### src/rtl/hvsync_gen.sv
// Video timing generator: free-running h/v counters, registered sync/de/coordinate
// outputs with one cycle of latency, and a small test-pattern colour source.
module hvsync_gen #(
  parameter int   H_SYNC  = 144,
  parameter int   H_BACK  = 248,
  parameter int   H_ACT   = 1280,
  parameter int   H_FRONT = 16,
  parameter int   V_SYNC  = 3,
  parameter int   V_BACK  = 38,
  parameter int   V_ACT   = 1024,
  parameter int   V_FRONT = 1,
  parameter logic H_POL   = 1'b1,
  parameter logic V_POL   = 1'b1,
  parameter int   CW      = 12,
  parameter int   CDW     = 4
) (
  input  logic             pixel_clock,
  input  logic             reset_n,
  input  logic [1:0]       mode,
  input  logic [3*CDW-1:0] solid_rgb,
  output logic             hsync,
  output logic             vsync,
  output logic             de,
  output logic [CW-1:0]    x,
  output logic [CW-1:0]    y,
  output logic             frame_start,
  output logic [CDW-1:0]   r,
  output logic [CDW-1:0]   g,
  output logic [CDW-1:0]   b
);

  localparam int H_TOTAL   = H_SYNC + H_BACK + H_ACT + H_FRONT;
  localparam int V_TOTAL   = V_SYNC + V_BACK + V_ACT + V_FRONT;
  localparam int H_A_START = H_SYNC + H_BACK;
  localparam int V_A_START = V_SYNC + V_BACK;

  typedef enum logic [1:0] {
    MODE_BLACK = 2'd0,
    MODE_XOR   = 2'd1,
    MODE_BARS  = 2'd2,
    MODE_SOLID = 2'd3
  } mode_e;

  logic [CW-1:0]  hcount_q, hcount_d;
  logic [CW-1:0]  vcount_q, vcount_d;
  mode_e          mode_q, mode_d, mode_eff;
  logic           hsync_q, hsync_d, vsync_q, vsync_d;
  logic           de_q, de_d, fs_q, fs_d;
  logic [CW-1:0]  x_q, x_d, y_q, y_d;
  logic [CDW-1:0] r_q, r_d, g_q, g_d, b_q, b_d;

  int            h, v, x_int, y_int;
  logic          at_origin;
  logic [CW-1:0] xor_v;
  logic [2:0]    bar_k;

  // NOTE: every variable gets a default at the top of always_comb so no path can infer a latch.
  always_comb begin
    h         = int'(hcount_q);
    v         = int'(vcount_q);
    x_int     = h - H_A_START;
    y_int     = v - V_A_START;
    at_origin = (hcount_q == '0) && (vcount_q == '0);

    hcount_d = (h == H_TOTAL - 1) ? '0 : hcount_q + CW'(1);
    vcount_d = vcount_q;
    if (h == H_TOTAL - 1) vcount_d = (v == V_TOTAL - 1) ? '0 : vcount_q + CW'(1);

    // Mode is captured only at the frame origin so a pattern never changes mid-frame.
    mode_d   = at_origin ? mode_e'(mode) : mode_q;
    mode_eff = mode_d;

    hsync_d = (h < H_SYNC) ? H_POL : ~H_POL;
    vsync_d = (v < V_SYNC) ? V_POL : ~V_POL;
    de_d    = (h >= H_A_START) && (h < H_A_START + H_ACT) &&
              (v >= V_A_START) && (v < V_A_START + V_ACT);
    fs_d    = at_origin;
    x_d     = de_d ? CW'(x_int) : x_q;
    y_d     = de_d ? CW'(y_int) : y_q;

    xor_v = CW'(x_int) ^ CW'(y_int);

    // Bar index floor(x*8/H_ACT) as a count of constant thresholds crossed; no divider.
    bar_k = '0;
    for (int i = 1; i < 8; i++)
      if (x_int * 8 >= i * H_ACT) bar_k = bar_k + 3'd1;

    r_d = '0;
    g_d = '0;
    b_d = '0;
    if (de_d) begin
      unique case (mode_eff)
        MODE_XOR: begin
          r_d = CDW'(xor_v >> 6);
          g_d = CDW'(xor_v >> 4);
          b_d = CDW'(xor_v >> 2);
        end
        MODE_BARS: begin
          r_d = {CDW{bar_k[2]}};
          g_d = {CDW{bar_k[1]}};
          b_d = {CDW{bar_k[0]}};
        end
        MODE_SOLID: {r_d, g_d, b_d} = solid_rgb;
        default: ;
      endcase
    end
  end

  // NOTE: state registers use non-blocking assignments and every one, including the latched mode, is reset.
  always_ff @(posedge pixel_clock or negedge reset_n) begin
    if (!reset_n) begin
      hcount_q <= '0;
      vcount_q <= '0;
      mode_q   <= MODE_BLACK;
      hsync_q  <= ~H_POL;
      vsync_q  <= ~V_POL;
      de_q     <= 1'b0;
      fs_q     <= 1'b0;
      x_q      <= '0;
      y_q      <= '0;
      r_q      <= '0;
      g_q      <= '0;
      b_q      <= '0;
    end else begin
      hcount_q <= hcount_d;
      vcount_q <= vcount_d;
      mode_q   <= mode_d;
      hsync_q  <= hsync_d;
      vsync_q  <= vsync_d;
      de_q     <= de_d;
      fs_q     <= fs_d;
      x_q      <= x_d;
      y_q      <= y_d;
      r_q      <= r_d;
      g_q      <= g_d;
      b_q      <= b_d;
    end
  end

  assign hsync       = hsync_q;
  assign vsync       = vsync_q;
  assign de          = de_q;
  assign x           = x_q;
  assign y           = y_q;
  assign frame_start = fs_q;
  assign r           = r_q;
  assign g           = g_q;
  assign b           = b_q;

endmodule

### config.mk
export PLATFORM = asap7
export DESIGN_NAME = hvsync_gen
export DESIGN_NICKNAME = d
export VERILOG_FILES = /design/src/rtl/hvsync_gen.sv
export SDC_FILE = /design/constraint.sdc
export NUM_CORES = 1
export LEC_CHECK = 0
export ABC_AREA = 0
export BUFFER_PORTS_ARGS = -buffer_cell BUFx2_ASAP7_75t_R
export CAP_MARGIN = 20
export CORE_MARGIN = 1.2
export CORE_UTILIZATION = 60
export CORNER = BC
export CTS_BUF_LIST = BUFx4_ASAP7_75t_R
export DETAILED_ROUTE_END_ITERATION = 8
export MAX_ROUTING_LAYER = M5
export PLACE_DENSITY = 0.86
export SLEW_MARGIN = 20
export SYNTH_ARGS = -nofsm -noshare
export SYNTH_HDL_FRONTEND = slang
export SYNTH_SLANG_ARGS = --single-unit
### constraint.sdc
# times in ps, capacitances in fF
create_clock -name pixel_clock -period 390 [get_ports pixel_clock]
set_input_delay 19.5 -clock pixel_clock [delete_from_list [all_inputs] [get_ports pixel_clock]]
set_output_delay 19.5 -clock pixel_clock [all_outputs]
set_load 2 [all_outputs]
==> metrics, run 1 <==
Yosys top cell area share 0.434; mapped cell area just under 60 µm²; first-pass GRT wire length 1690 µm; Cells after Synth between 400 and 500; Congestion Overflow GR 0; power consumption approximately 320 µW; Net Sw Frac 0.327; clock latency on the worst-skew pair 46 ps; full die area roughly 150 µm²; 1st-iter DRT viols approximately 120; Logic pwr share 0.072; CTS tree built; Finished Cell Area 66.3 µm²; # IOs 56; Synth cell types 35; via count about 3900; crit-path max FO 23; clk slew on worst S/H paths 16 ps; Final min period approximately 330 ps; Placeable Area between 90 and 100 µm²; Synth Area per Inst 0.144 µm²; DR DRC count 0; Antenna Cells 0; vias in the first global route 3458; CTS root buffer BUFx4; sequential cell area 25.0 µm²; worst hold path type primary input to register; area of the multi-input gates 27.7 µm²; CP Class register to register; CTS sink count 66; critical-path cell list BUFx3 > AND4x1 > OA21x2 > AOI22x1 > NAND3x2 > INVx2 > OA211x2 > AND2x2; max cap viols 0; Die W 12.2 µm; fin worst setup slack 57.9 ps; Slew @ Worst Pin 225 ps; CP Capture Type register; IO Port Bufs 55; fin util 0.721; Worst setup SP type register; Post-Route WL about 1000 µm; Max VDD drop 1970 µV; cts hold-fix bufs 2; pin count of the biggest net entering global routing 67; Post-DRT Antenna Nets 0; Final Max Slew Viols 0; worst slack, placed between 60 and 70 ps; power density over cell area approximately 5000 nW/µm²; share of cells above drive strength 1 0.394; Fill cells 439; Yosys top cell by area DFFASRHQNx1; share of total power in the clock network 0.478; CP delay by family, top simple AND/OR/NAND/NOR gates; Num CTS Buffers 9; final hold violation count 0; CTS max path bufs 2; dominant synthesized flop cell DFFASRHQNx1; Avg WL per Cell 1.74 µm; DR pass1 iterations 4; Seq pwr share 0.450; setup TNS 0 ps; synth-to-layout area growth 14.8%; Yosys reg bits 66; CTS H-tree depth 3; Slew headroom 0.297; CP required 432 ps; ranking of synthesized cells by area DFFASRHQNx1 43%, OA21x2 6.4%, XNOR2x2 6.1%; RSZ-0062 raised after global routing no; Die Span Y between 10 and 15 µm; Leak 0.0363 µW; WP data arrival 374 ps; DR vias/cell ~6.6; post-synthesis sequential area ratio 0.434; GPL Wtd Cong 0.642; max frequency 3010 MHz; switching pwr between 100 and 150 µW; placed instance area 64.6 µm²; final setup fails 0; final net count 530; Total Routing Usage GR 0.112; Synthesis Warnings 1; CP bufs+invs 2; outcome complete, no violations; Final Cycle Share 0.852; row cnt 35; hpwl dp around 780 µm; PostCTS Resize Cnt 0; CP max-delay cell OA211x2; async set-reset flop share out of synthesis 1.00; clock skew 3.35 ps; Starting Density 0.628; max incr delay on CP 59 ps; internal power 218 µW; post-CTS setup buffer count 0
==> cell usage after synthesis, types with 2 or more instances <==
cell	count
BUFx2	20
NAND3x1	2
INVx2	2
AND4x1	10
AOI21x1	5
OA211x2	8
OA21x2	36
OAI21x1	8
AO22x1	9
AND3x1	13
INVx1	52
AND2x2	28
BUFx6f	4
DFFASRHQNx1	66
OR5x1	3
XOR2x2	15
BUFx3	6
AND5x1	2
AO221x1	3
AO21x1	19
OR3x1	13
OR4x1	6
NAND2x1	22
NOR2x1	11
OR2x2	8
XNOR2x2	22
==> worst paths after layout <==
check                              from          end  slack, ps  cells past startpoint
setup / recovery            hcount_q[5]         r[3]         58                      8
hold / removal             solid_rgb[7]         g[3]          1                      3
setup reg to reg            hcount_q[5]         r[3]         58                      8
hold reg to reg                   y[11]        y[11]         47                      2
max in group asynchronous       reset_n           de        331                      1
min in group asynchronous       reset_n  vcount_q[0]         12                      1
==> layout by cell type (no fill, tap or decap), types with 5 or more instances in the layout <==
cell	instances
OA21x2	36
NOR2x1	11
AND2x2	28
NAND2x1	22
AND3x1	13
AOI21x1	5
BUFx3	6
BUFx2	60
TIEHIx1	66
AND4x1	10
AO21x1	19
XOR2x2	15
OAI21x1	8
AO22x1	9
XNOR2x2	22
BUFx4	10
OR4x1	6
OR2x2	8
OA211x2	8
INVx2	6
DFFASRHQNx1	66
OR3x1	13
INVx1	52
==> flip-flops by register name, summed over array words and instances, names as in the netlist <==
register     cells
hcount_q        12
vcount_q        12
x               12
y               12
b                4
g                4
r                4
mode_q           2
de               1
frame_start      1
hsync            1
vsync            1
==> worst reg2reg max path: cells and delay by family, from the launching register on <==
| kind | cells | stage delay, ps |
|---|---|---|
| simple gates | 3 | 113 |
| compound gates | 3 | 112 |
| buf+inv | 2 | 62 |
| flops | 1 | 41 |
==> power groups by stage <==
| stage | Sequential, µW | Combinational, µW | Clock (µW) |
|---|---|---|---|
| after floorplan | 150 | 12.8 | 0 |
| after global placement | 150 | 21.8 | 0 |
| after detailed placement | 150 | 21.9 | 0 |
| after CTS | 146 | 22.4 | 156 |
| after global routing | 146 | 25.2 | 163 |
| final | 146 | 23.5 | 155 |
==> logic make-up (layout without fill, tap and decap cells) <==
group	Yosys count	after routing	synth area share
other	1	66	0.000758
AO/OA/AOI/OAI	92	92	0.174
flip-flops	66	66	0.434
AND/OR/NAND/NOR	122	122	0.203
buffers and inverters	84	135	0.0859
XOR/XNOR	37	37	0.103
==> per-layer routing <==
layer / track usage / wire, µm / vias to the layer above
M7: - / 0 / -
M6: - / 0 / 0
M5: 0.0189 / 21 / 0
M4: 0.0218 / 109 / 40
M3: 0.173 / 520 / 253
M2: 0.205 / 371 / 2082
M1: - / - / 1481
==> stage by stage <==
step	hold slack (ps)	cells
6_report	1.16	588
5_1_grt	0.0317	588
4_1_cts	0.722	585
3_5_place_dp	43.6	568
3_3_place_gp	43.4	568
2_1_floorplan	2.60	467
==> cell type report <==
type	instances	area share
Clock buffer	10	0.0154
Clock inverter	5	0.00462
Inverter	54	0.0361
Multi-Input combinational cell	251	0.418
Sequential cell	66	0.378
Tap cell	70	0.0308
Tie cell	66	0.0436
Timing Repair Buffer	66	0.0739
(Power assumes the default switching activity.)
==> inputs of run 2 (changes only) <==
--- a/config.mk
+++ b/config.mk
@@ -14,7 +14,7 @@
 export CTS_BUF_LIST = BUFx4_ASAP7_75t_R
 export DETAILED_ROUTE_END_ITERATION = 8
 export MAX_ROUTING_LAYER = M5
-export PLACE_DENSITY = 0.86
+export PLACE_DENSITY = 0.84
 export SLEW_MARGIN = 20
 export SYNTH_ARGS = -nofsm -noshare
 export SYNTH_HDL_FRONTEND = slang
==> metrics, run 2 (synthesis gave the netlist of run 1 again) <==
share of total power in the clock network 0.486 (+0.008); CTS tree built; CP Class register to register; flop2flop setup slack 56 ps (-2 ps); final setup fails 0 (unchanged); Final Cycle Share 0.857 (+0.00536); crit-path max FO 23 (unchanged); critical-path cell list BUFx3 > AND4x1 > OA21x2 > AOI22x1 > NAND3x2 > INVx2 > OA211x2 > AND2x2; Placeable Area 91.9 µm² (unchanged); DR pass1 iterations 4 (unchanged); share of cells above drive strength 1 0.390 (-0.00353); Die Span Y 12.2 µm (unchanged); max incr delay on CP 60 ps (about the same); Leak 0.0362 µW (-0.24%); hold path cells 3 (unchanged); CTS root buffer BUFx4; Antenna Cells 0 (unchanged); Total Routing Usage GR 0.111 (-0.000503); max frequency 2990 MHz (-0.63%); Congestion Overflow GR 0 (unchanged); fin util 0.719 (-0.00190); CTS max path bufs 2 (unchanged); pin count of the biggest net entering global routing 67 (unchanged); Max VDD drop 2390 µV (+21%); synth-to-layout area growth 14.5%; hold_sp solid_rgb[4]; RSZ-0062 raised after global routing no; worst r2r src hcount_q[5]; Final Max Slew Viols 0 (unchanged); row cnt 35 (unchanged); Die W 12.2 µm (unchanged); Logic pwr share 0.069 (-0.003); CTS sink count 66 (unchanged); full die area 149 µm² (unchanged); WL M2 386 µm (+4.0%); 1st-iter DRT viols 108 (-6.1%); DR vias/cell 6.53 (-0.37%); setup TNS 0 ps (unchanged); Seq pwr share 0.445 (-0.005); CP Capture Type register; Starting Density 0.628 (unchanged); IO Port Bufs 55 (unchanged); clock skew 3.26 ps (-0.0880 ps); Post-Route WL 1030 µm (+1.1%); GPL Wtd Cong 0.635 (-1.2%); wire length on M4 103 µm (-5.5%); internal power 223 µW (+2.2%); PostCTS Resize Cnt 0 (unchanged); DR DRC count 0 (unchanged); hpwl dp 790 µm (+0.98%); clk slew on worst S/H paths 15 ps (about the same); CTS H-tree depth 3 (unchanged); r2r endpoint r[1]; clock latency on the worst-skew pair 46 ps (about the same); Net Sw Frac 0.321 (-0.00663); final net count 527 (-0.57%); R2R cell count 8 (unchanged); final hold violation count 0 (unchanged); Worst Hold Path EP g[0]; # IOs 56 (unchanged); Avg WL per Cell 1.77 µm (+1.6%); outcome complete, no violations; worst hold path type primary input to register; post-CTS setup buffer count 0 (unchanged); CP max-delay cell OA211x2; cts hold-fix bufs 2 (unchanged); via count 3822 (-0.88%); WP data arrival 376 ps (about the same); switching pwr 105 µW (-0.88%); most frequent cells in the layout 66 x DFFASRHQNx1, 66 x TIEHIx1, 57 x BUFx2; Slew @ Worst Pin 261 ps (+36.3 ps); Post-DRT Antenna Nets 0 (unchanged); Worst setup SP type register; power density over cell area 4970 nW/µm² (+1.4%); Slew headroom 0.183 (-0.114); Num CTS Buffers 9 (unchanged); Fill cells 482 (+9.8%); CP required 432 ps (about the same); first-pass GRT wire length 1680 µm (-0.24%); Final min period 334 ps (+2.09 ps); DR WL M3 520 µm (unchanged); max cap viols 0 (unchanged); vias in the first global route 3508 (+1.4%)
==> run 2: cell types whose count changed in the layout (fill, tap and decap cells not counted), sizes merged <==
cell / before / now
INV: 59 / 58
BUF: 76 / 74
==> run 2: final cells by class <==
| cell class | instances | area, µm² | area share |
|---|---|---|---|
| tie | 66 | 2.89 | 0.0437 |
| clock inverter | 4 | 0.248 | 0.00375 |
| multi-input combinational | 251 | 27.7 | 0.419 |
| inverter | 54 | 2.39 | 0.0362 |
| timing repair buffer | 63 | 4.68 | 0.0708 |
| sequential | 66 | 25.0 | 0.379 |
| clock buffer | 11 | 1.12 | 0.0170 |
| tap | 70 | 2.04 | 0.0309 |
==> run 2: worst max-delay path by stage <==
stage	start	to	slack, ps	cells past startpoint
after floorplan	hcount_q[11]	vcount_q[8]	132	8
after global placement	hcount_q[5]	r[3]	67	8
after detailed placement	hcount_q[5]	r[1]	61	8
after CTS	hcount_q[5]	r[1]	58	8
after global routing	hcount_q[4]	r[3]	44	8
final	hcount_q[5]	r[1]	56	8
==> run 2: per-layer routing <==
metal | global-route usage | up-vias | share of wire
M4 | 0.0237 | 33 | 0.10
M6 | - | 0 | 0
M3 | 0.174 | 232 | 0.50
M5 | 0.0189 | 0 | 0.022
M1 | - | 1475 | -
M7 | - | - | 0
M2 | 0.200 | 2082 | 0.37
==> run 2: worst max-delay path: cells and delay by family, from the launching register on <==
kind                   cells  cell delay, ps
AO/OA/AOI/OAI              3             109
buffers and inverters      2              61
flip-flops                 1              40
AND/OR/NAND/NOR            3             111
==> run 2: power groups by stage <==
| stage | Sequential (µW) | Combinational [µW] | Clock, µW |
|---|---|---|---|
| floorplan | 150 | 12.8 | 0 |
| global placement | 150 | 21.8 | 0 |
| detailed placement | 150 | 22.0 | 0 |
| CTS | 146 | 22.5 | 160 |
| global route | 146 | 24.4 | 167 |
| finish | 146 | 22.8 | 160 |
==> run 2: metrics by stage <==
stage / instances / total power (µW) / setup WS [ps] / instance area [µm²] / hold slack (ps)
final: 585 / 329 / 55.8 / 66.1 / 1.41
after global routing: 585 / 338 / 44.2 / 66.1 / 0.243
after global placement: 568 / 172 / 67.1 / 64.6 / 43.5
after detailed placement: 568 / 172 / 60.6 / 64.6 / 43.7
after floorplan: 467 / 163 / 132 / 60.6 / 2.60
after CTS: 585 / 328 / 58.1 / 66.1 / 1.43
==> inputs of run 3 (changes only) <==
--- a/config.mk
+++ b/config.mk
@@ -8,13 +8,14 @@
 export ABC_AREA = 0
 export BUFFER_PORTS_ARGS = -buffer_cell BUFx2_ASAP7_75t_R
 export CAP_MARGIN = 20
-export CORE_MARGIN = 1.2
+export CORE_MARGIN = 0.75
 export CORE_UTILIZATION = 60
 export CORNER = BC
 export CTS_BUF_LIST = BUFx4_ASAP7_75t_R
 export DETAILED_ROUTE_END_ITERATION = 8
 export MAX_ROUTING_LAYER = M5
 export PLACE_DENSITY = 0.84
+export RECOVER_POWER = 25
 export SLEW_MARGIN = 20
 export SYNTH_ARGS = -nofsm -noshare
 export SYNTH_HDL_FRONTEND = slang
==> metrics, run 3 (synthesis gave the netlist of run 1 again) <==
pin count of the biggest net entering global routing 67 (unchanged); Worst setup SP type register; CP Capture Type register; Final Max Slew Viols 0 (unchanged); worst hold path type primary input to register; most frequent cells in the layout 66 x DFFASRHQNx1, 66 x TIEHIx1, 61 x BUFx2; first-pass GRT wire length 1630 µm (-3.1%); internal power 219 µW (-2.0%); 1st-iter DRT viols 167 (+55%); final setup fails 0 (unchanged); critical-path cell list AND4x1 > OA21x2 > AOI22x1 > NAND3x2 > INVx2 > OA211x2 > AND2x2; GPL Wtd Cong 0.630 (-0.77%); Die W 11.3 µm (-7.4%); # IOs 56 (unchanged); final hold violation count 0 (unchanged); crit-path max FO 23 (unchanged); DR DRC count 0 (unchanged); RSZ-0062 raised after global routing no; row cnt 36 (+2.9%); Congestion Overflow GR 0 (unchanged); DR vias/cell 6.51 (-0.37%); post-CTS setup buffer count 0 (unchanged); Net Sw Frac 0.326 (+0.00475); DR pass1 iterations 4 (unchanged); Slew headroom 0.327 (+0.144); Post-DRT Antenna Nets 0 (unchanged); Avg WL per Cell 1.73 µm (-1.9%); via count 3834 (+0.31%); Leak 0.0361 µW (-0.36%); full die area 128 µm² (-14%); GRT busiest layer M2; vias in the first global route 3518 (+0.29%); fin util 0.697 (-0.0225); M3 Resource Use GR 0.213 (+0.0392); worst slack, placed 54.6 ps (-6.07 ps); Final Cycle Share 0.867 (+0.00953); CP max-delay cell DFFASRHQNx1; hpwl dp 763 µm (-3.4%); Slew @ Worst Pin 215 ps (-46.0 ps); outcome complete, no violations; M4 Use GR 0.0286 (+0.00493); max cap viols 0 (unchanged); power density over cell area 4890 nW/µm² (-1.6%); clock skew 3.16 ps (-0.0978 ps); setup TNS 0 ps (unchanged); Seq pwr share 0.451 (+0.006); Total Routing Usage GR 0.131 (+0.0195); CTS H-tree depth 3 (unchanged); share of cells above drive strength 1 0.393 (+0.00236); max incr delay on CP 65 ps (+5 ps); CP Class register to register; Post-Route WL 1020 µm (-1.3%); Logic pwr share 0.073 (+0.004); max frequency 2960 MHz (-1.1%); CTS root buffer BUFx4; Starting Density 0.607 (-0.0208); final net count 529 (+0.38%); Antenna Cells 0 (unchanged); WP data arrival 380 ps (+4 ps); PostCTS Resize Cnt 0 (unchanged); Die Span Y 11.3 µm (-7.4%); CTS tree built; CP required 432 ps (about the same); Num CTS Buffers 9 (unchanged); share of total power in the clock network 0.476 (-0.010); Max VDD drop 2040 µV (-15%); CTS sink count 66 (unchanged); M2 usage 0.225 (+0.0246); Final min period 338 ps (+3.72 ps); Placeable Area 95.0 µm² (+3.4%); synth-to-layout area growth 14.7%; clock latency on the worst-skew pair 46 ps (about the same); IO Port Bufs 55 (unchanged); clk slew on worst S/H paths 16 ps (about the same); fin worst setup slack 52.1 ps (-3.72 ps); switching pwr 106 µW (+0.10%); CTS max path bufs 2 (unchanged)
run 3: power by group through the flow:
| stage | Sequential [µW] | Clock [µW] | Combinational [µW] |
|---|---|---|---|
| floorplan | 150 | 0 | 12.8 |
| global placement | 150 | 0 | 21.8 |
| detailed placement | 150 | 0 | 22.0 |
| CTS | 146 | 155 | 22.5 |
| global route | 146 | 165 | 25.4 |
| finish | 146 | 154 | 23.7 |
run 3: worst paths after layout:
| kind | to | depth (start not counted) | startpoint | slack [ps] |
|---|---|---|---|---|
| min reg2reg | y[11] | 2 | y[11] | 48 |
| min in group asynchronous | vcount_q[3] | 1 | reset_n | 16 |
| min | r[3] | 3 | solid_rgb[11] | 1 |
| max reg2reg | r[1] | 7 | hcount_q[4] | 52 |
| max | r[1] | 7 | hcount_q[4] | 52 |
| max in group asynchronous | g[2] | 1 | reset_n | 331 |
run 3: area by class of cell:
class	instances	area, µm²
Fill cell	501	28.8
Multi-Input combinational cell	251	27.7
Sequential cell	66	25.0
Timing Repair Buffer	65	4.80
Tie cell	66	2.89
Inverter	54	2.39
Tap cell	72	2.10
Clock buffer	10	1.02
Clock inverter	5	0.306
run 3: per-stage QoR:
step / instances / total power (µW) / hold WS [ps] / instance area (µm²)
2_1_floorplan: 467 / 163 / 2.60 / 60.6
5_1_grt: 589 / 336 / 0.511 / 66.2
3_3_place_gp: 568 / 172 / 43.7 / 64.4
3_5_place_dp: 568 / 172 / 44.0 / 64.4
6_report: 589 / 324 / 1.16 / 66.2
4_1_cts: 585 / 324 / 0.669 / 65.9
run 3: repair_timing:
item	4_1_cts	5_1_grt
hold buffers	2	4
endpoints found under the hold margin	2	4
endpoints found under the setup margin	0	0
run 3: routing by layer:
metal,part of all wire,wire [µm]
M7,0,0
M6,0,0
M5,0.023,23
M4,0.12,126
M3,0.52,531
M2,0.33,338
run 3: critical path, delay by kind of cell (launching register included):
kind,cells,cell delay [ps]
and+or+nand+nor,3,113
AOI/OAI and AO/OA,3,108
DFF,1,65
buffers and inverters,1,40
